$ cat src/rtl/adder_bist.sv
// adder_bist: LFSR-driven built-in self test for an external 16-bit adder.
// Ports: CLK, reset (sync, active-low), start;
//        in_a/in_b/cin drive the adder under test, s/cout are sampled back;
//        busy, done, pass, pass_count, fail_count report the run;
//        first_fail_a/b/cin/s capture the first mismatching vector.
// Build option: define ADDER_BIST_COUT_CHECK_EN to include cout in the comparison.
module adder_bist #(
    parameter int unsigned NUM_TESTS     = 16,
    parameter int unsigned SETTLE_CYCLES = 4,
    parameter logic [31:0] SEED          = 32'hACE1_2019
) (
    input  logic        CLK,
    input  logic        reset,
    input  logic        start,
    output logic [15:0] in_a,
    output logic [15:0] in_b,
    output logic        cin,
    input  logic [15:0] s,
    input  logic        cout,
    output logic        busy,
    output logic        done,
    output logic        pass,
    output logic [7:0]  pass_count,
    output logic [7:0]  fail_count,
    output logic [15:0] first_fail_a,
    output logic [15:0] first_fail_b,
    output logic        first_fail_cin,
    output logic [15:0] first_fail_s
);
    // An all-zero seed would lock the LFSR, so it is replaced by 1.
    localparam logic [31:0] SEED_INIT   = (SEED == 32'h0) ? 32'h1 : SEED;
    localparam logic [31:0] MASK        = 32'h8020_0003;
    localparam logic [7:0]  LAST        = 8'(NUM_TESTS - 1);
    localparam logic [3:0]  SETTLE_LAST = 4'(SETTLE_CYCLES - 1);
    typedef enum logic [2:0] {IDLE, LOAD, SETTLE, CHECK, DONE} state_t;
    state_t      state;
    logic [31:0] lfsr;
    logic [31:0] lfsr_next;
    logic [16:0] expected;
    logic [7:0]  index;
    logic [3:0]  settle_cnt;
    logic        match;
    always_comb lfsr_next = lfsr[0] ? ((lfsr >> 1) ^ MASK) : (lfsr >> 1);
`ifdef ADDER_BIST_COUT_CHECK_EN
    assign match = ({cout, s} == expected);
`else
    logic unused_cout;
    assign unused_cout = cout;
    assign match = (s == expected[15:0]);
`endif
    always_ff @(posedge CLK) begin
        if (!reset) begin
            state          <= IDLE;
            lfsr           <= SEED_INIT;
            in_a           <= '0;
            in_b           <= '0;
            cin            <= 1'b0;
            expected       <= '0;
            index          <= '0;
            settle_cnt     <= '0;
            busy           <= 1'b0;
            done           <= 1'b0;
            pass           <= 1'b0;
            pass_count     <= '0;
            fail_count     <= '0;
            first_fail_a   <= '0;
            first_fail_b   <= '0;
            first_fail_cin <= 1'b0;
            first_fail_s   <= '0;
        end else begin
            case (state)
                IDLE, DONE: if (start) begin
                    state          <= LOAD;
                    busy           <= 1'b1;
                    done           <= 1'b0;
                    pass           <= 1'b0;
                    index          <= '0;
                    pass_count     <= '0;
                    fail_count     <= '0;
                    first_fail_a   <= '0;
                    first_fail_b   <= '0;
                    first_fail_cin <= 1'b0;
                    first_fail_s   <= '0;
                end
                LOAD: begin
                    lfsr       <= lfsr_next;
                    in_a       <= lfsr_next[15:0];
                    in_b       <= {1'b0, lfsr_next[30:16]};
                    cin        <= lfsr_next[31];
                    expected   <= {1'b0, lfsr_next[15:0]} + {2'b0, lfsr_next[30:16]} + {16'b0, lfsr_next[31]};
                    settle_cnt <= '0;
                    state      <= SETTLE;
                end
                SETTLE: begin
                    if (settle_cnt == SETTLE_LAST) state <= CHECK;
                    else settle_cnt <= settle_cnt + 4'd1;
                end
                CHECK: begin
                    if (match) begin
                        pass_count <= pass_count + {7'b0, pass_count != 8'hFF};
                    end else begin
                        fail_count <= fail_count + {7'b0, fail_count != 8'hFF};
                        // A zero tally means this is the first mismatch of the run.
                        if (fail_count == 8'd0) begin
                            first_fail_a   <= in_a;
                            first_fail_b   <= in_b;
                            first_fail_cin <= cin;
                            first_fail_s   <= s;
                        end
                    end
                    if (index == LAST) begin
                        state <= DONE;
                        busy  <= 1'b0;
                        done  <= 1'b1;
                        pass  <= match && (fail_count == 8'd0);
                    end else begin
                        index <= index + 8'd1;
                        state <= LOAD;
                    end
                end
                default: state <= IDLE;
            endcase
        end
    end
endmodule

$ cat config.mk
export PLATFORM = ihp-sg13g2
export DESIGN_NAME = adder_bist
export DESIGN_NICKNAME = d
export VERILOG_FILES = /design/src/rtl/adder_bist.sv
export SDC_FILE = /design/constraint.sdc
export NUM_CORES = 1
export LEC_CHECK = 0
export BUFFER_PORTS_ARGS = -buffer_cell sg13g2_buf_4
export CAP_MARGIN = 20
export CELL_PAD_IN_SITES_DETAIL_PLACEMENT = 0
export CELL_PAD_IN_SITES_GLOBAL_PLACEMENT = 1
export CORE_MARGIN = 20
export CORE_UTILIZATION = 49
export CTS_BUF_LIST = sg13g2_buf_16
export CTS_CLUSTER_DIAMETER = 80
export DETAILED_ROUTE_END_ITERATION = 12
export GPL_TIMING_DRIVEN = 0
export PLACE_DENSITY = 0.92
export REMOVE_ABC_BUFFERS = 1
export SYNTH_ARGS = -nofsm -noshare
export SYNTH_HDL_FRONTEND = slang
export SYNTH_SLANG_ARGS = --single-unit
$ cat constraint.sdc
create_clock -name CLK -period 4.3 [get_ports CLK]
set_input_delay 0.86 -clock CLK [delete_from_list [all_inputs] [get_ports CLK]]
set_output_delay 0.86 -clock CLK [all_outputs]
set_load 0.01 [all_outputs]
$ cat ihp-sg13g2_excerpts/config.mk
# Excerpt of ihp-sg13g2/config.mk
# The design's config.mk overrides what is set with ?=.
export DONT_USE_CELLS += \
sg13g2_lgcp_1 \
sg13g2_sighold \
sg13g2_slgcp_1 \
sg13g2_dfrbp_2
export MIN_ROUTING_LAYER    ?= Metal2
export MAX_ROUTING_LAYER    ?= Metal5
$ cat ihp-sg13g2_excerpts/tech.lef
# Excerpt of ihp-sg13g2/lef/sg13g2_tech.lef
LAYER Metal2
  TYPE ROUTING ;
  DIRECTION VERTICAL ;
  PITCH 0.48 ;
  WIDTH 0.20 ;
END Metal2
LAYER Metal3
  TYPE ROUTING ;
  DIRECTION HORIZONTAL ;
  PITCH 0.42 ;
  WIDTH 0.20 ;
END Metal3
LAYER Metal4
  TYPE ROUTING ;
  DIRECTION VERTICAL ;
  PITCH 0.48 ;
  WIDTH 0.20 ;
END Metal4
LAYER Metal5
  TYPE ROUTING ;
  DIRECTION HORIZONTAL ;
  PITCH 0.42 ;
  WIDTH 0.20 ;
END Metal5
# Excerpt of ihp-sg13g2/lef/sg13g2_stdcell.lef
SITE CoreSite
  CLASS CORE ;
  SIZE 0.48 BY 3.78 ;
END CoreSite
$ cat ihp-sg13g2_excerpts/setRC.tcl
# Excerpt of ihp-sg13g2/setRC.tcl
# kohm/um and pF/um, for estimates until the routed wires are extracted.
set_layer_rc -layer Metal2 -resistance 2.53519E-03 -capacitance 1.69121E-04
set_layer_rc -layer Metal3 -resistance 1.54329E-03 -capacitance 1.82832E-04
set_layer_rc -layer Metal4 -resistance 6.31424E-04 -capacitance 1.66454E-04
set_layer_rc -layer Metal5 -resistance 6.84051E-04 -capacitance 8.57431E-05
set_wire_rc -signal -resistance 2.07259E-03 -capacitance 1.73072E-04
set_wire_rc -clock -resistance 2.48603E-03 -capacitance 1.44812E-04
$ cat ihp-sg13g2_excerpts/cells.lib
/* An excerpt, not the whole library; the values are those that the flow read. It holds, for a
   selection of cell families, the type with the most instances after synthesis of the first run.
   Some cells of the worst setup path after layout of the first run are included. Delay tables are
   given for some arcs of that path. Where several tables fit an arc's edges, the slowest sets its
   delay; tables that set no delay on this path are left out. Further tables are examples, with
   their first few index points only. Other cells, attributes and tables are omitted. */
/* ihp-sg13g2/lib/sg13g2_stdcell_typ_1p20V_25C.lib */
library (sg13g2_stdcell_typ_1p20V_25C) {
  delay_model : table_lookup;
  capacitive_load_unit (1,pf);
  leakage_power_unit : "1pW";
  time_unit : "1ns";
  voltage_unit : "1V";
  input_threshold_pct_fall : 50;
  input_threshold_pct_rise : 50;
  nom_temperature : 25;
  nom_voltage : 1.2;
  output_threshold_pct_fall : 50;
  output_threshold_pct_rise : 50;
  slew_lower_threshold_pct_fall : 20;
  slew_lower_threshold_pct_rise : 20;
  slew_upper_threshold_pct_fall : 80;
  slew_upper_threshold_pct_rise : 80;
  operating_conditions (sg13g2_stdcell_typ_1p20V_25C) {
    process : 1;
    temperature : 25;
    voltage : 1.2;
  }
  lu_table_template (TIMING_DELAY_7x7ds1) {
    variable_1 : input_net_transition;
    variable_2 : total_output_net_capacitance;
  }
  power_lut_template (passive_POWER_7x1ds1) {
    variable_1 : input_transition_time;
  }
  cell (sg13g2_a21oi_1) {
    area : 9.072;
    cell_leakage_power : 114.477;
    pin (Y) {
      direction : "output";
      function : "!((A1*A2)+B1)";
    }
    pin (A1) {
      direction : "input";
      capacitance : 0.00301392;
    }
    pin (A2) {
      direction : "input";
      capacitance : 0.00304949;
    }
    pin (B1) {
      direction : "input";
      capacitance : 0.00287829;
    }
  }
  cell (sg13g2_buf_1) {
    area : 7.2576;
    cell_leakage_power : 110.317;
    pin (X) {
      direction : "output";
      function : "A";
    }
    pin (A) {
      direction : "input";
      capacitance : 0.00226339;
    }
  }
  cell (sg13g2_dfrbpq_1) {
    area : 48.9888;
    cell_leakage_power : 510.516;
    pin (Q) {
      direction : "output";
      function : "IQ";
    }
    pin (CLK) {
      direction : "input";
      capacitance : 0.00276968;
      internal_power () {
        rise_power (passive_POWER_7x1ds1) {
          index_1 ("0.0186, 0.0966, 0.174");
          values ( \
            "0.0110468, 0.0106605, 0.0106869" \
          );
        }
      }
    }
    pin (D) {
      direction : "input";
      capacitance : 0.00141962;
    }
    pin (RESET_B) {
      direction : "input";
      capacitance : 0.00508666;
    }
    ff (IQ,IQN) {
      clear : "RESET_B'";
      clocked_on : "CLK";
      next_state : "D";
    }
  }
  cell (sg13g2_nand2_1) {
    area : 7.2576;
    cell_leakage_power : 81.2456;
    pin (Y) {
      direction : "output";
      function : "!(A*B)";
      timing () {
        related_pin : "A";
        timing_sense : negative_unate;
        timing_type : combinational;
        cell_rise (TIMING_DELAY_7x7ds1) {
          index_1 ("0.0186, 0.0966, 0.174, 0.3294, 0.6408, 1.263, 2.5074");
          index_2 ("0.001, 0.0234, 0.039, 0.0648, 0.108, 0.18, 0.3");
          values ( \
            "0.022718, 0.0868603, 0.130096, 0.20142, 0.320847, 0.520133, 0.85146", \
            "0.0437056, 0.129513, 0.174291, 0.246105, 0.365471, 0.565524, 0.89649", \
            "0.0541793, 0.163308, 0.213434, 0.287968, 0.407899, 0.606988, 0.938816", \
            "0.0673349, 0.215685, 0.278617, 0.36541, 0.493274, 0.695091, 1.0268", \
            "0.0822709, 0.29173, 0.37664, 0.49014, 0.644312, 0.865312, 1.20561", \
            "0.0964593, 0.388683, 0.511224, 0.665425, 0.871485, 1.1448, 1.53076", \
            "0.10454, 0.507495, 0.681373, 0.905076, 1.19194, 1.56387, 2.05647" \
          );
        }
      }
    }
    pin (A) {
      direction : "input";
      capacitance : 0.00288593;
    }
    pin (B) {
      direction : "input";
      capacitance : 0.00297812;
    }
  }
  cell (sg13g2_nor2_1) {
    area : 7.2576;
    pin (Y) {
      direction : "output";
      function : "!(A+B)";
      timing () {
        related_pin : "B";
        timing_sense : negative_unate;
        timing_type : combinational;
        cell_fall (TIMING_DELAY_7x7ds1) {
          index_1 ("0.0186, 0.0966, 0.174, 0.3294, 0.6408, 1.263, 2.5074");
          index_2 ("0.001, 0.0234, 0.039, 0.0648, 0.108, 0.18, 0.3");
          values ( \
            "0.0219387, 0.0737406, 0.108211, 0.165142, 0.260506, 0.419373, 0.68405", \
            "0.0431965, 0.119781, 0.157191, 0.215366, 0.310773, 0.469518, 0.734276", \
            "0.0545436, 0.154157, 0.198188, 0.261703, 0.359724, 0.518755, 0.783124", \
            "0.0688692, 0.205559, 0.262306, 0.339533, 0.449556, 0.615191, 0.880689", \
            "0.0873237, 0.280785, 0.358076, 0.459941, 0.597672, 0.790102, 1.0737", \
            "0.10902, 0.384406, 0.495475, 0.63532, 0.822689, 1.06863, 1.40788", \
            "0.131103, 0.515321, 0.67762, 0.882984, 1.14255, 1.48329, 1.92656" \
          );
        }
      }
    }
    pin (A) {
      direction : "input";
      capacitance : 0.00304068;
    }
    pin (B) {
      direction : "input";
      capacitance : 0.00291906;
    }
  }
  cell (sg13g2_xor2_1) {
    area : 14.5152;
    pin (X) {
      direction : "output";
      function : "(A^B)";
      timing () {
        related_pin : "B";
        timing_sense : positive_unate;
        timing_type : combinational;
        when : "!A";
        cell_fall (TIMING_DELAY_7x7ds1) {
          index_1 ("0.0186, 0.0966, 0.174, 0.3294, 0.6408, 1.263, 2.5074");
          index_2 ("0.001, 0.0234, 0.039, 0.0648, 0.108, 0.18, 0.3");
          values ( \
            "0.0809645, 0.141876, 0.177067, 0.234528, 0.330408, 0.490294, 0.756544", \
            "0.112178, 0.174534, 0.210026, 0.267472, 0.363279, 0.522967, 0.78912", \
            "0.133433, 0.197358, 0.233275, 0.290774, 0.386687, 0.546587, 0.812502", \
            "0.163567, 0.230612, 0.266597, 0.324382, 0.420676, 0.5805, 0.846538", \
            "0.203263, 0.277128, 0.313833, 0.37142, 0.467291, 0.6271, 0.893498", \
            "0.253888, 0.337879, 0.376417, 0.43392, 0.530161, 0.689753, 0.955462", \
            "0.313236, 0.417072, 0.460775, 0.52154, 0.618794, 0.779204, 1.04564" \
          );
        }
      }
    }
    pin (A) {
      direction : "input";
      capacitance : 0.00574527;
    }
    pin (B) {
      direction : "input";
      capacitance : 0.00513561;
    }
  }
}
; Word level (Yosys, flattened, before mapping)
; Cells that the tools add are included.
[op_classes]
reduce_logical = 13
muxes = 35
n_bitwise = 1
n_eq_ne = 17
addsub = 6
[ops]
columns = operator, count
row1 = 2-to-1 mux 16 bit, 7
row2 = case mux 16 bit (2 select lines), 3
row3 = case mux 8 bit (2 select lines), 3
row4 = 2-to-1 mux 32 bit, 1
row5 = 2-to-1 mux 8 bit, 4
row6 = adder 16 x 1 -> 16 bit, 1
row7 = adder 16 x 15 -> 16 bit, 1
row8 = adder 8 x 1 -> 8 bit, 2
row9 = equality test 16 bit, 1
row10 = inequality test 2 bit (second input constant), 8
row11 = inequality test 8 bit (second input constant), 2
row12 = case mux 3 bit (4 select lines), 1
row13 = AND reduction 3 bit, 4
row14 = 2-to-1 mux 3 bit, 3
row15 = adder 8 x 1 -> 8 bit (second input constant), 1
row16 = equality test 8 x 4 -> 1 bit (second input constant), 1
row17 = zero test 8 bit, 1
row18 = case mux 1 bit (2 select lines), 4
row19 = case mux 4 bit (2 select lines), 1
row20 = 2-to-1 mux 1 bit, 7
row21 = equality test 3 x 2 -> 1 bit (second input constant), 2
row22 = adder 4 x 1 -> 4 bit (second input constant), 1
row23 = equality test 4 x 2 -> 1 bit (second input constant), 1
row24 = 2-to-1 mux 4 bit, 1
row25 = other kinds (9), 11
[word_totals]
output_inout_bits = 101
ff_bits = 163
wordCells = 89

; Longest topological paths before layout
; Gate-level depths: netlist of the first run.
[logic_depth]
word_depth = 4
ltp_mapped = 13

; Worst setup path after synthesis of the first run
; No wires, ideal clock.
[synth_timing]
path_type = input to register
startpoint = in s[13]
endpoint = reg first_fail_a[10]
cell_stages = 11
slack_ns = 2.149
required_ns = 4.174
setup_time_ns = 0.126
arrival_ns = 2.025
cell_sequence = xor2_1 nor4_1 nand4_1 nor3_2 nor2_1 and2_1 buf_1 buf_1 buf_1 nand2_1 a21oi_1
[synth_between]
elab_chain_len = 3
[synth_rtl]
columns = element, line_no
row1 = start: declaration, 18  ; input logic [15:0] s,
row2 = equality test 16 bit, 49  ; assign match = (s == expected[15:0]);
row3 = inequality test 2 bit (no line), -
row4 = AND reduction 4 bit (no line), -
row5 = end signal: assignment, 105  ; first_fail_a <= in_a;
row6 = end: declaration, 25  ; output logic [15:0] first_fail_a,
; No other way between the ends.
; A chain may end at the register's enable or synchronous reset.

; Worst setup path in the final report of the first run
[layout_timing]
startpoint = in s[10]
endpoint = reg first_fail_s[7]
[layout_between]
elab_chain_len = 3
[layout_rtl]
columns = element, line_no
row1 = equality test 16 bit, 49
row2 = inequality test 2 bit (no line), -
row3 = AND reduction 4 bit (no line), -
row4 = end signal: assignment, 108  ; first_fail_s <= s;
row5 = end: declaration, 28  ; output logic [15:0] first_fail_s
; No other way between the ends.

; The excerpt's cells in the synthesized netlist of the first run
[synth_cells_by_type]
columns = lib_cell, count, total_area_um2
row1 = dfrbpq_1, 142, 6956.4
row2 = nand2_1, 140, 1016.1
row3 = a21oi_1, 118, 1070.5
row4 = buf_1, 73, 529.8
row5 = nor2_1, 71, 515.3
row6 = xor2_1, 33, 479.0
row7 = other types (28), 296, 3082.4
row8 = total, 873, 13649.4

; Slew, load and delay along the final worst setup path of the first run
; Extracted parasitics: loads include the wires, and delays are computed at the effective capacitance, not at the whole load.
[layout_path_start]
path_type = input to register
port_arrival_ns = 0.8600
[layout_path_arcs]
columns = lib_cell, arc, edge_in_out, input_wire_delay_ns, in_slew_ns, load_cap_pF, cell_delay_ns
row1 = buf_4, A->X, fall->fall, 0.0001, 0.0001, 0.0122, 0.0613
row2 = xor2_1, B->X, fall->fall, 0.0001, 0.0234, 0.0044, 0.0922
row3 = nor4_1, A->Y, fall->rise, 0.0000, 0.0490, 0.0124, 0.2615
row4 = nand4_1, A->Y, rise->fall, 0.0003, 0.2573, 0.0095, 0.1987
row5 = nor3_2, C->Y, fall->rise, 0.0002, 0.1659, 0.0371, 0.2620
row6 = nor2_1, B->Y, rise->fall, 0.0003, 0.2698, 0.0115, 0.1208
row7 = nand2_1, A->Y, fall->rise, 0.0000, 0.0883, 0.0049, 0.0559
row8 = buf_1, A->X, rise->rise, 0.0001, 0.0426, 0.0433, 0.1802
row9 = buf_1, A->X, rise->rise, 0.0002, 0.1816, 0.0529, 0.2541
row10 = buf_1, A->X, rise->rise, 0.0008, 0.2201, 0.0572, 0.2737
row11 = nand3_1, C->Y, rise->fall, 0.0011, 0.2377, 0.0067, 0.1503
row12 = a21oi_1, A2->Y, fall->rise, 0.0001, 0.0984, 0.0028, 0.0942
[layout_capture]
arrival_ns = 2.8680
required_ns = 4.4567
slack_ns = 1.5887

==> results of run 1 <==
==> tightest hold or removal path, delay by kind of cell, from the launching register on <==
family / cells / cell delay (ns)
flip-flops: 1 / 0.17
AO/OA/AOI/OAI: 1 / 0.05
AND/OR/NAND/NOR: 1 / 0.04
==> cells in the final DEF (no fill, tap or decap), types with 4 or more instances in the layout <==
cell and count:
dfrbpq_1 142, tiehi 142, nand2_1 140, a21oi_1 118
buf_4 117, buf_1 82, nor2_1 71, nand3_1 69
buf_16 49, inv_1 36, o21ai_1 36, xor2_1 33
xnor2_1 25, nor3_1 23, and2_1 19, nand4_1 13
nor4_1 8, a22oi_1 8, a21o_1 7, nand3b_1 6
nor2b_1 6, nand2b_1 6, a221oi_1 4
==> stage by stage <==
stage / hold slack (ns) / instance area [sq um] / power [W] / utilization (%)
global placement: 0.294 / 15400 / 0.00272 / 56.9
CTS: 0.301 / 18300 / 0.00502 / 67.6
finish: 0.299 / 18300 / 0.00500 / 67.6
detailed placement: 0.295 / 16000 / 0.00277 / 59.1
floorplan: 0.276 / 13700 / 0.00248 / -
global route: 0.316 / 18300 / 0.00519 / 67.6
==> cells by family after synthesis <==
group / count (synthesis)
multiplexers: 1
other: 2
AO/OA/AOI/OAI: 174
flip-flops: 142
XOR/XNOR: 58
AND/OR/NAND/NOR: 371
buffers and inverters: 125
==> routing by layer <==
layer	vias up	part of all wire [%]	track usage, %
Metal1	3464	-	-
Metal2	2945	54	22.7
Metal3	78	45	14.3
Metal4	2	1.1	0.0315
Metal5	-	0.042	0
==> registers in the layout, indices dropped and copies added, names as in the netlist, 15 cells and up <==
signal,flops
first_fail_b,15
expected,16
lfsr,21
first_fail_a,16
in_a,15
first_fail_s,16
==> final cells by class <==
type,count,area (sq um)
clock inverter,14,76.2
fill,1340,8780
sequential,142,6960
multi-input combinational,604,5580
timing repair buffer,199,2290
clock buffer,49,2220
inverter,22,120
tie,144,1050
==> where the power goes <==
part	switching (W)	total, W	internal (W)
clock	0.000582	0.00224	0.00166
combinational	0.000440	0.000716	0.000276
sequential	0.0000824	0.00205	0.00196
total	0.00110	0.00500	0.00390
==> final timing paths <==
path | to | start | cells past startpoint
min reg2reg | done | done | 2
min | done | done | 2
max reg2reg | first_fail_s[7] | expected[10] | 11
max | first_fail_s[7] | s[10] | 12
==> cells in the mapped netlist, drive strengths merged <==
library cell	number	share of area (%)
dfrbpq	142	51
nand2	140	7.4
a21oi	119	7.9
buf	103	7.2
nor2	71	3.8
nand3	69	4.6
o21ai	36	2.4
xor2	33	3.5
xnor2	25	2.7
nor3	24	1.6
inv	22	0.88
and2	20	1.3
nand4	13	1.0
a22oi	8	0.64
nor4	8	0.64
a21o	7	0.65
nand2b	6	0.40
nand3b	6	0.56
nor2b	6	0.40
a221oi	4	0.43
and3	3	0.28
or2	3	0.21
and4	2	0.21
mux2	1	0.13
tiehi	1	0.053
tielo	1	0.053
==> results.sh, run 1 <==
export IMPL_tap_cells=0
export IMPL_crit_path_max_fanout=8
export IMPL_slew_headroom_pct=82.6
export IMPL_cts_setup_buffers=0
export IMPL_syn_avg_cell_area_sq_um=15.6
export IMPL_layoutNonFillerInstCount=1174
export IMPL_rows=43
export IMPL_cp_end_kind="register"
export IMPL_crit_chain="buf_4 -> xor2_1 -> nor4_1 -> nand4_1 -> nor3_2 -> nor2_1 -> nand2_1 -> buf_1 -> buf_1 -> buf_1 -> nand3_1 -> a21oi_1"
export IMPL_ios=121
export IMPL_start_util_pct=50.4
export IMPL_muxShareOfSynthArea_pct=0.133
export IMPL_crit_slowest_cell="buf_1"
export IMPL_critPathMaxStageDelay_ns=0.27
export IMPL_synth_cell_types=34
export IMPL_wl_per_cell_um=24.2
export IMPL_fin_ws_ns=1.59
export IMPL_regToRegSetupSlack_ns=2.03
export IMPL_postCtsHoldBufs=0
export IMPL_clock_path_buffers=3
export IMPL_irDropWorstVdd_mv=14.9
export IMPL_violations="fanout limit"
export IMPL_path_buf_inv=4
export IMPL_dp_cells=1111
export IMPL_route_detailed_drc=0
export IMPL_synth_compound_area_share_pct=12.1
export IMPL_insertion_delay_ns=0.29
export IMPL_worst_pin_slew_ns=0.438
export IMPL_grt_ovfl_total=0
export IMPL_fp_dieH_um=207
export IMPL_areaGrowthSynthToFinish_pct=34.0
export IMPL_ys_ff_latch=142
export IMPL_wl_metal3_um=12700
export IMPL_yosysWarnings=1
export IMPL_ant_nets=0
export IMPL_finClkSkew_ns=0.00428
export IMPL_hold_violations=0
export IMPL_startpoint_type="input pin"
export IMPL_drive_above_1_share_pct=14.5
export IMPL_antenna_cells=0
export IMPL_die_x_um=207
export IMPL_dieArea_sq_um=42800
export IMPL_cts_resized=0
export IMPL_wl_metal4_um=317
export IMPL_wl_um=28400
export IMPL_drv_fanout=1
export IMPL_via_per_inst=5.53
export IMPL_clock_fmax_mhz=369
export IMPL_wl_metal2_um=15400
export IMPL_drt_iter0_drc=287
export IMPL_seq_area_frac_synth_pct=51.0
export IMPL_synth_comb_area_leader="simple AND/OR/NAND/NOR gates"
export IMPL_arrival_ns=2.87
export IMPL_final_setup_tns_ns=0
export IMPL_grt_pass1_vias=6626
export IMPL_cp_required_ns=4.46
export IMPL_cpMostUsedCell="buf_1"
export IMPL_cts_buffers=49
export IMPL_grt_antenna_before_repair=0
export IMPL_core_sq_um=27100
export IMPL_gp_congestion=0.516
export IMPL_cp_top_family="simple AND/OR/NAND/NOR gates"
export IMPL_syn_cell_area_sq_um=13600
export IMPL_drt_pass1_iterations=4
export IMPL_cts_root_buf="buf_16"
export IMPL_final_nets=1182
export IMPL_setup_violations=0
export IMPL_cts_tree="built"
export IMPL_drv_slew=0
export IMPL_cts_htree_levels=5
export IMPL_post_place_ws_ns=1.26
export IMPL_vias=6489
export IMPL_hpwl_um=21600
export IMPL_max_cap_violations=0
export IMPL_worst_setup_path_type="in2reg"
export IMPL_yosys_area_share_xor_xnor_pct=6.17
export IMPL_cts_sinks=142
export IMPL_io_buffers=117
export IMPL_rsz0062_at_grt="no"
export IMPL_p_leak_nw=679
export IMPL_grtUsageTotal_pct=9.02
export IMPL_finalCritPeriodShare_pct=63.1
export IMPL_min_path_type="reg2reg"
export IMPL_grt_pass1_wl_um=44300
export IMPL_synthSimpleGateAreaFrac_pct=22.5
export IMPL_syn_inst=873
export IMPL_cts_clk_slew_worst_paths_ns=0.02
export IMPL_grt_start_max_net_pins=17
export IMPL_period_needed_ns=2.71
export IMPL_powerDensity_nw_per_um2=273
export IMPL_status="finished, violations left"
Power figures use the tool's default switching activity.
==> run 2, diff against run 1 <==
--- a/config.mk
+++ b/config.mk
@@ -10,12 +10,12 @@
 export CELL_PAD_IN_SITES_DETAIL_PLACEMENT = 0
 export CELL_PAD_IN_SITES_GLOBAL_PLACEMENT = 1
 export CORE_MARGIN = 20
-export CORE_UTILIZATION = 49
+export CORE_UTILIZATION = 45
 export CTS_BUF_LIST = sg13g2_buf_16
 export CTS_CLUSTER_DIAMETER = 80
 export DETAILED_ROUTE_END_ITERATION = 12
 export GPL_TIMING_DRIVEN = 0
-export PLACE_DENSITY = 0.92
+export PLACE_DENSITY = 0.85
 export REMOVE_ABC_BUFFERS = 1
 export SYNTH_ARGS = -nofsm -noshare
 export SYNTH_HDL_FRONTEND = slang
==> constraint.sdc (replaced) <==
create_clock -name CLK -period 2.8 [get_ports CLK]
set_input_delay 0.56 -clock CLK [delete_from_list [all_inputs] [get_ports CLK]]
set_output_delay 0.56 -clock CLK [all_outputs]
set_load 0.01 [all_outputs]
==> results.sh, run 2 (synthesis results as in run 1) <==
export IMPL_clock_fmax_mhz=402
export IMPL_status="finished, violations left"
export IMPL_largest_register="lfsr"
export IMPL_cp_end_kind="register"
export IMPL_grtUsageTotal_pct=8.78
export IMPL_startpoint_type="input pin"
export IMPL_p_switching_w=0.00171
export IMPL_insertion_delay_ns=0.29
export IMPL_violations="fanout limit"
export IMPL_final_cell_mix="dfrbpq_1 (142), tiehi (142), nand2_1 (140)"
export IMPL_drv_slew=0
export IMPL_finalCritPeriodShare_pct=88.8
export IMPL_p_int_w=0.00599
export IMPL_setup_violations=0
export IMPL_cts_tree="built"
export IMPL_drv_fanout=1
export IMPL_clkPwrFrac_pct=44.7
export IMPL_cts_sinks=142
export IMPL_io_buffers=117
export IMPL_gp_congestion=0.519
export IMPL_min_path_type="reg2reg"
export IMPL_largest_reg_flops=21
export IMPL_slew_headroom_pct=82.4
export IMPL_worst_pin_slew_ns=0.441
export IMPL_wl_um=29600
export IMPL_critPathMaxStageDelay_ns=0.28
export IMPL_finClkSkew_ns=0.00667
export IMPL_postCtsHoldBufs=0
export IMPL_hpwl_um=22600
export IMPL_cts_clk_slew_worst_paths_ns=0.02
export IMPL_areaGrowthSynthToFinish_pct=34.2
export IMPL_final_area_sq_um=18300
export IMPL_crit_path_max_fanout=8
export IMPL_crit_slowest_cell="buf_1"
export IMPL_worst_setup_path_type="in2reg"
export IMPL_core_sq_um=29600
export IMPL_grt_pass1_wl_um=46000
export IMPL_dieArea_sq_um=45900
export IMPL_drt_iter0_drc=230
export IMPL_final_nets=1185
export IMPL_grt_antenna_before_repair=0
export IMPL_irDropWorstVdd_mv=5.01
export IMPL_cts_htree_levels=5
export IMPL_cts_setup_buffers=0
export IMPL_grt_ovfl_total=0
export IMPL_fp_dieH_um=214
export IMPL_ant_nets=0
export IMPL_die_x_um=214
export IMPL_dpl_instance_area_sq_um=16000
export IMPL_num_fill_cells=1545
export IMPL_pwr_share_seq_pct=40.9
export IMPL_cp_top_family="simple AND/OR/NAND/NOR gates"
export IMPL_hold_violations=0
export IMPL_drt_pass1_iterations=4
export IMPL_wl_per_cell_um=25.2
export IMPL_clock_path_buffers=3
export IMPL_max_cap_violations=0
export IMPL_antenna_cells=0
export IMPL_period_needed_ns=2.49
export IMPL_cp_required_ns=2.96
export IMPL_drive_above_1_share_pct=14.4
export IMPL_grt_start_max_net_pins=17
export IMPL_start_util_pct=46.2
export IMPL_route_detailed_drc=0
export IMPL_cts_buffers=49
export IMPL_layoutNonFillerInstCount=1177
export IMPL_regToRegSetupSlack_ns=0.45
export IMPL_ios=121
export IMPL_path_buf_inv=4
export IMPL_powerDensity_nw_per_um2=420
export IMPL_cts_root_buf="buf_16"
export IMPL_p_leak_nw=832
export IMPL_arrival_ns=2.64
export IMPL_grt_pass1_vias=6708
export IMPL_vias=6470
export IMPL_tap_cells=0
export IMPL_crit_chain="buf_4 -> xor2_1 -> nor4_1 -> nand4_1 -> nor3_2 -> nor2_1 -> nand2_1 -> buf_1 -> buf_1 -> buf_1 -> nand3_1 -> a21oi_1"
export IMPL_rsz0062_at_grt="no"
export IMPL_swShare_pct=22.2
export IMPL_combPwrFrac_pct=14.4
export IMPL_dp_cells=1114
export IMPL_via_per_inst=5.50
export IMPL_final_setup_tns_ns=0
export IMPL_cts_resized=0
export IMPL_cpMostUsedCell="buf_1"
export IMPL_rows=45
run 2: cell types whose count changed in the layout (fill, tap and decap cells not counted):
cell,delta
buf_1,+3
run 2: final timing paths:
| kind | startpoint | end | depth (start not counted) |
|---|---|---|---|
| worst max register to register | expected[10] | first_fail_s[9] | 11 |
| worst min register to register | expected[6] | expected[6] | 2 |
| worst max-delay path | s[12] | first_fail_s[9] | 12 |
| worst min-delay path | expected[6] | expected[6] | 2 |
run 2: layout make-up:
class | count | area, sq um | area share [%]
Clock buffer | 49 | 2220 | 12.1
Clock inverter | 14 | 76.2 | 0.416
Inverter | 22 | 120 | 0.654
Multi-Input combinational cell | 604 | 5580 | 30.5
Sequential cell | 142 | 6960 | 38.0
Tie cell | 144 | 1050 | 5.71
Timing Repair Buffer | 202 | 2320 | 12.6
run 2: power groups by stage:
stage               logic (W)  registers, W  clock network, W
floorplan            0.000648       0.00316                 0
global placement      0.00100       0.00319                 0
detailed placement    0.00111       0.00317                 0
CTS                   0.00112       0.00315           0.00346
global route          0.00124       0.00317           0.00357
finish                0.00111       0.00315           0.00344
run 2: tightest hold or removal path: cells and delay by family, from the launching register on:
family | cells | cell delay [ns]
DFF | 1 | 0.18
AOI/OAI and AO/OA | 1 | 0.05
and+or+nand+nor | 1 | 0.04
run 2: metal layers:
layer,wire (um),share of wire [%],global-route usage (%)
Metal2,16000,54,22.0
Metal3,13300,45,14.0
Metal5,0,0,0
Metal4,368,1.2,0
run 2: per-stage QoR:
step	power (W)	setup slack [ns]	utilization, %	hold slack (ns)
detailed placement	0.00427	0.0298	54.2	0.299
global placement	0.00420	-1.20	52.1	0.293
CTS	0.00773	0.339	62.0	0.303
global route	0.00798	0.120	62.0	0.314
finish	0.00770	0.314	62.0	0.299
floorplan	0.00381	0.197	-	0.276
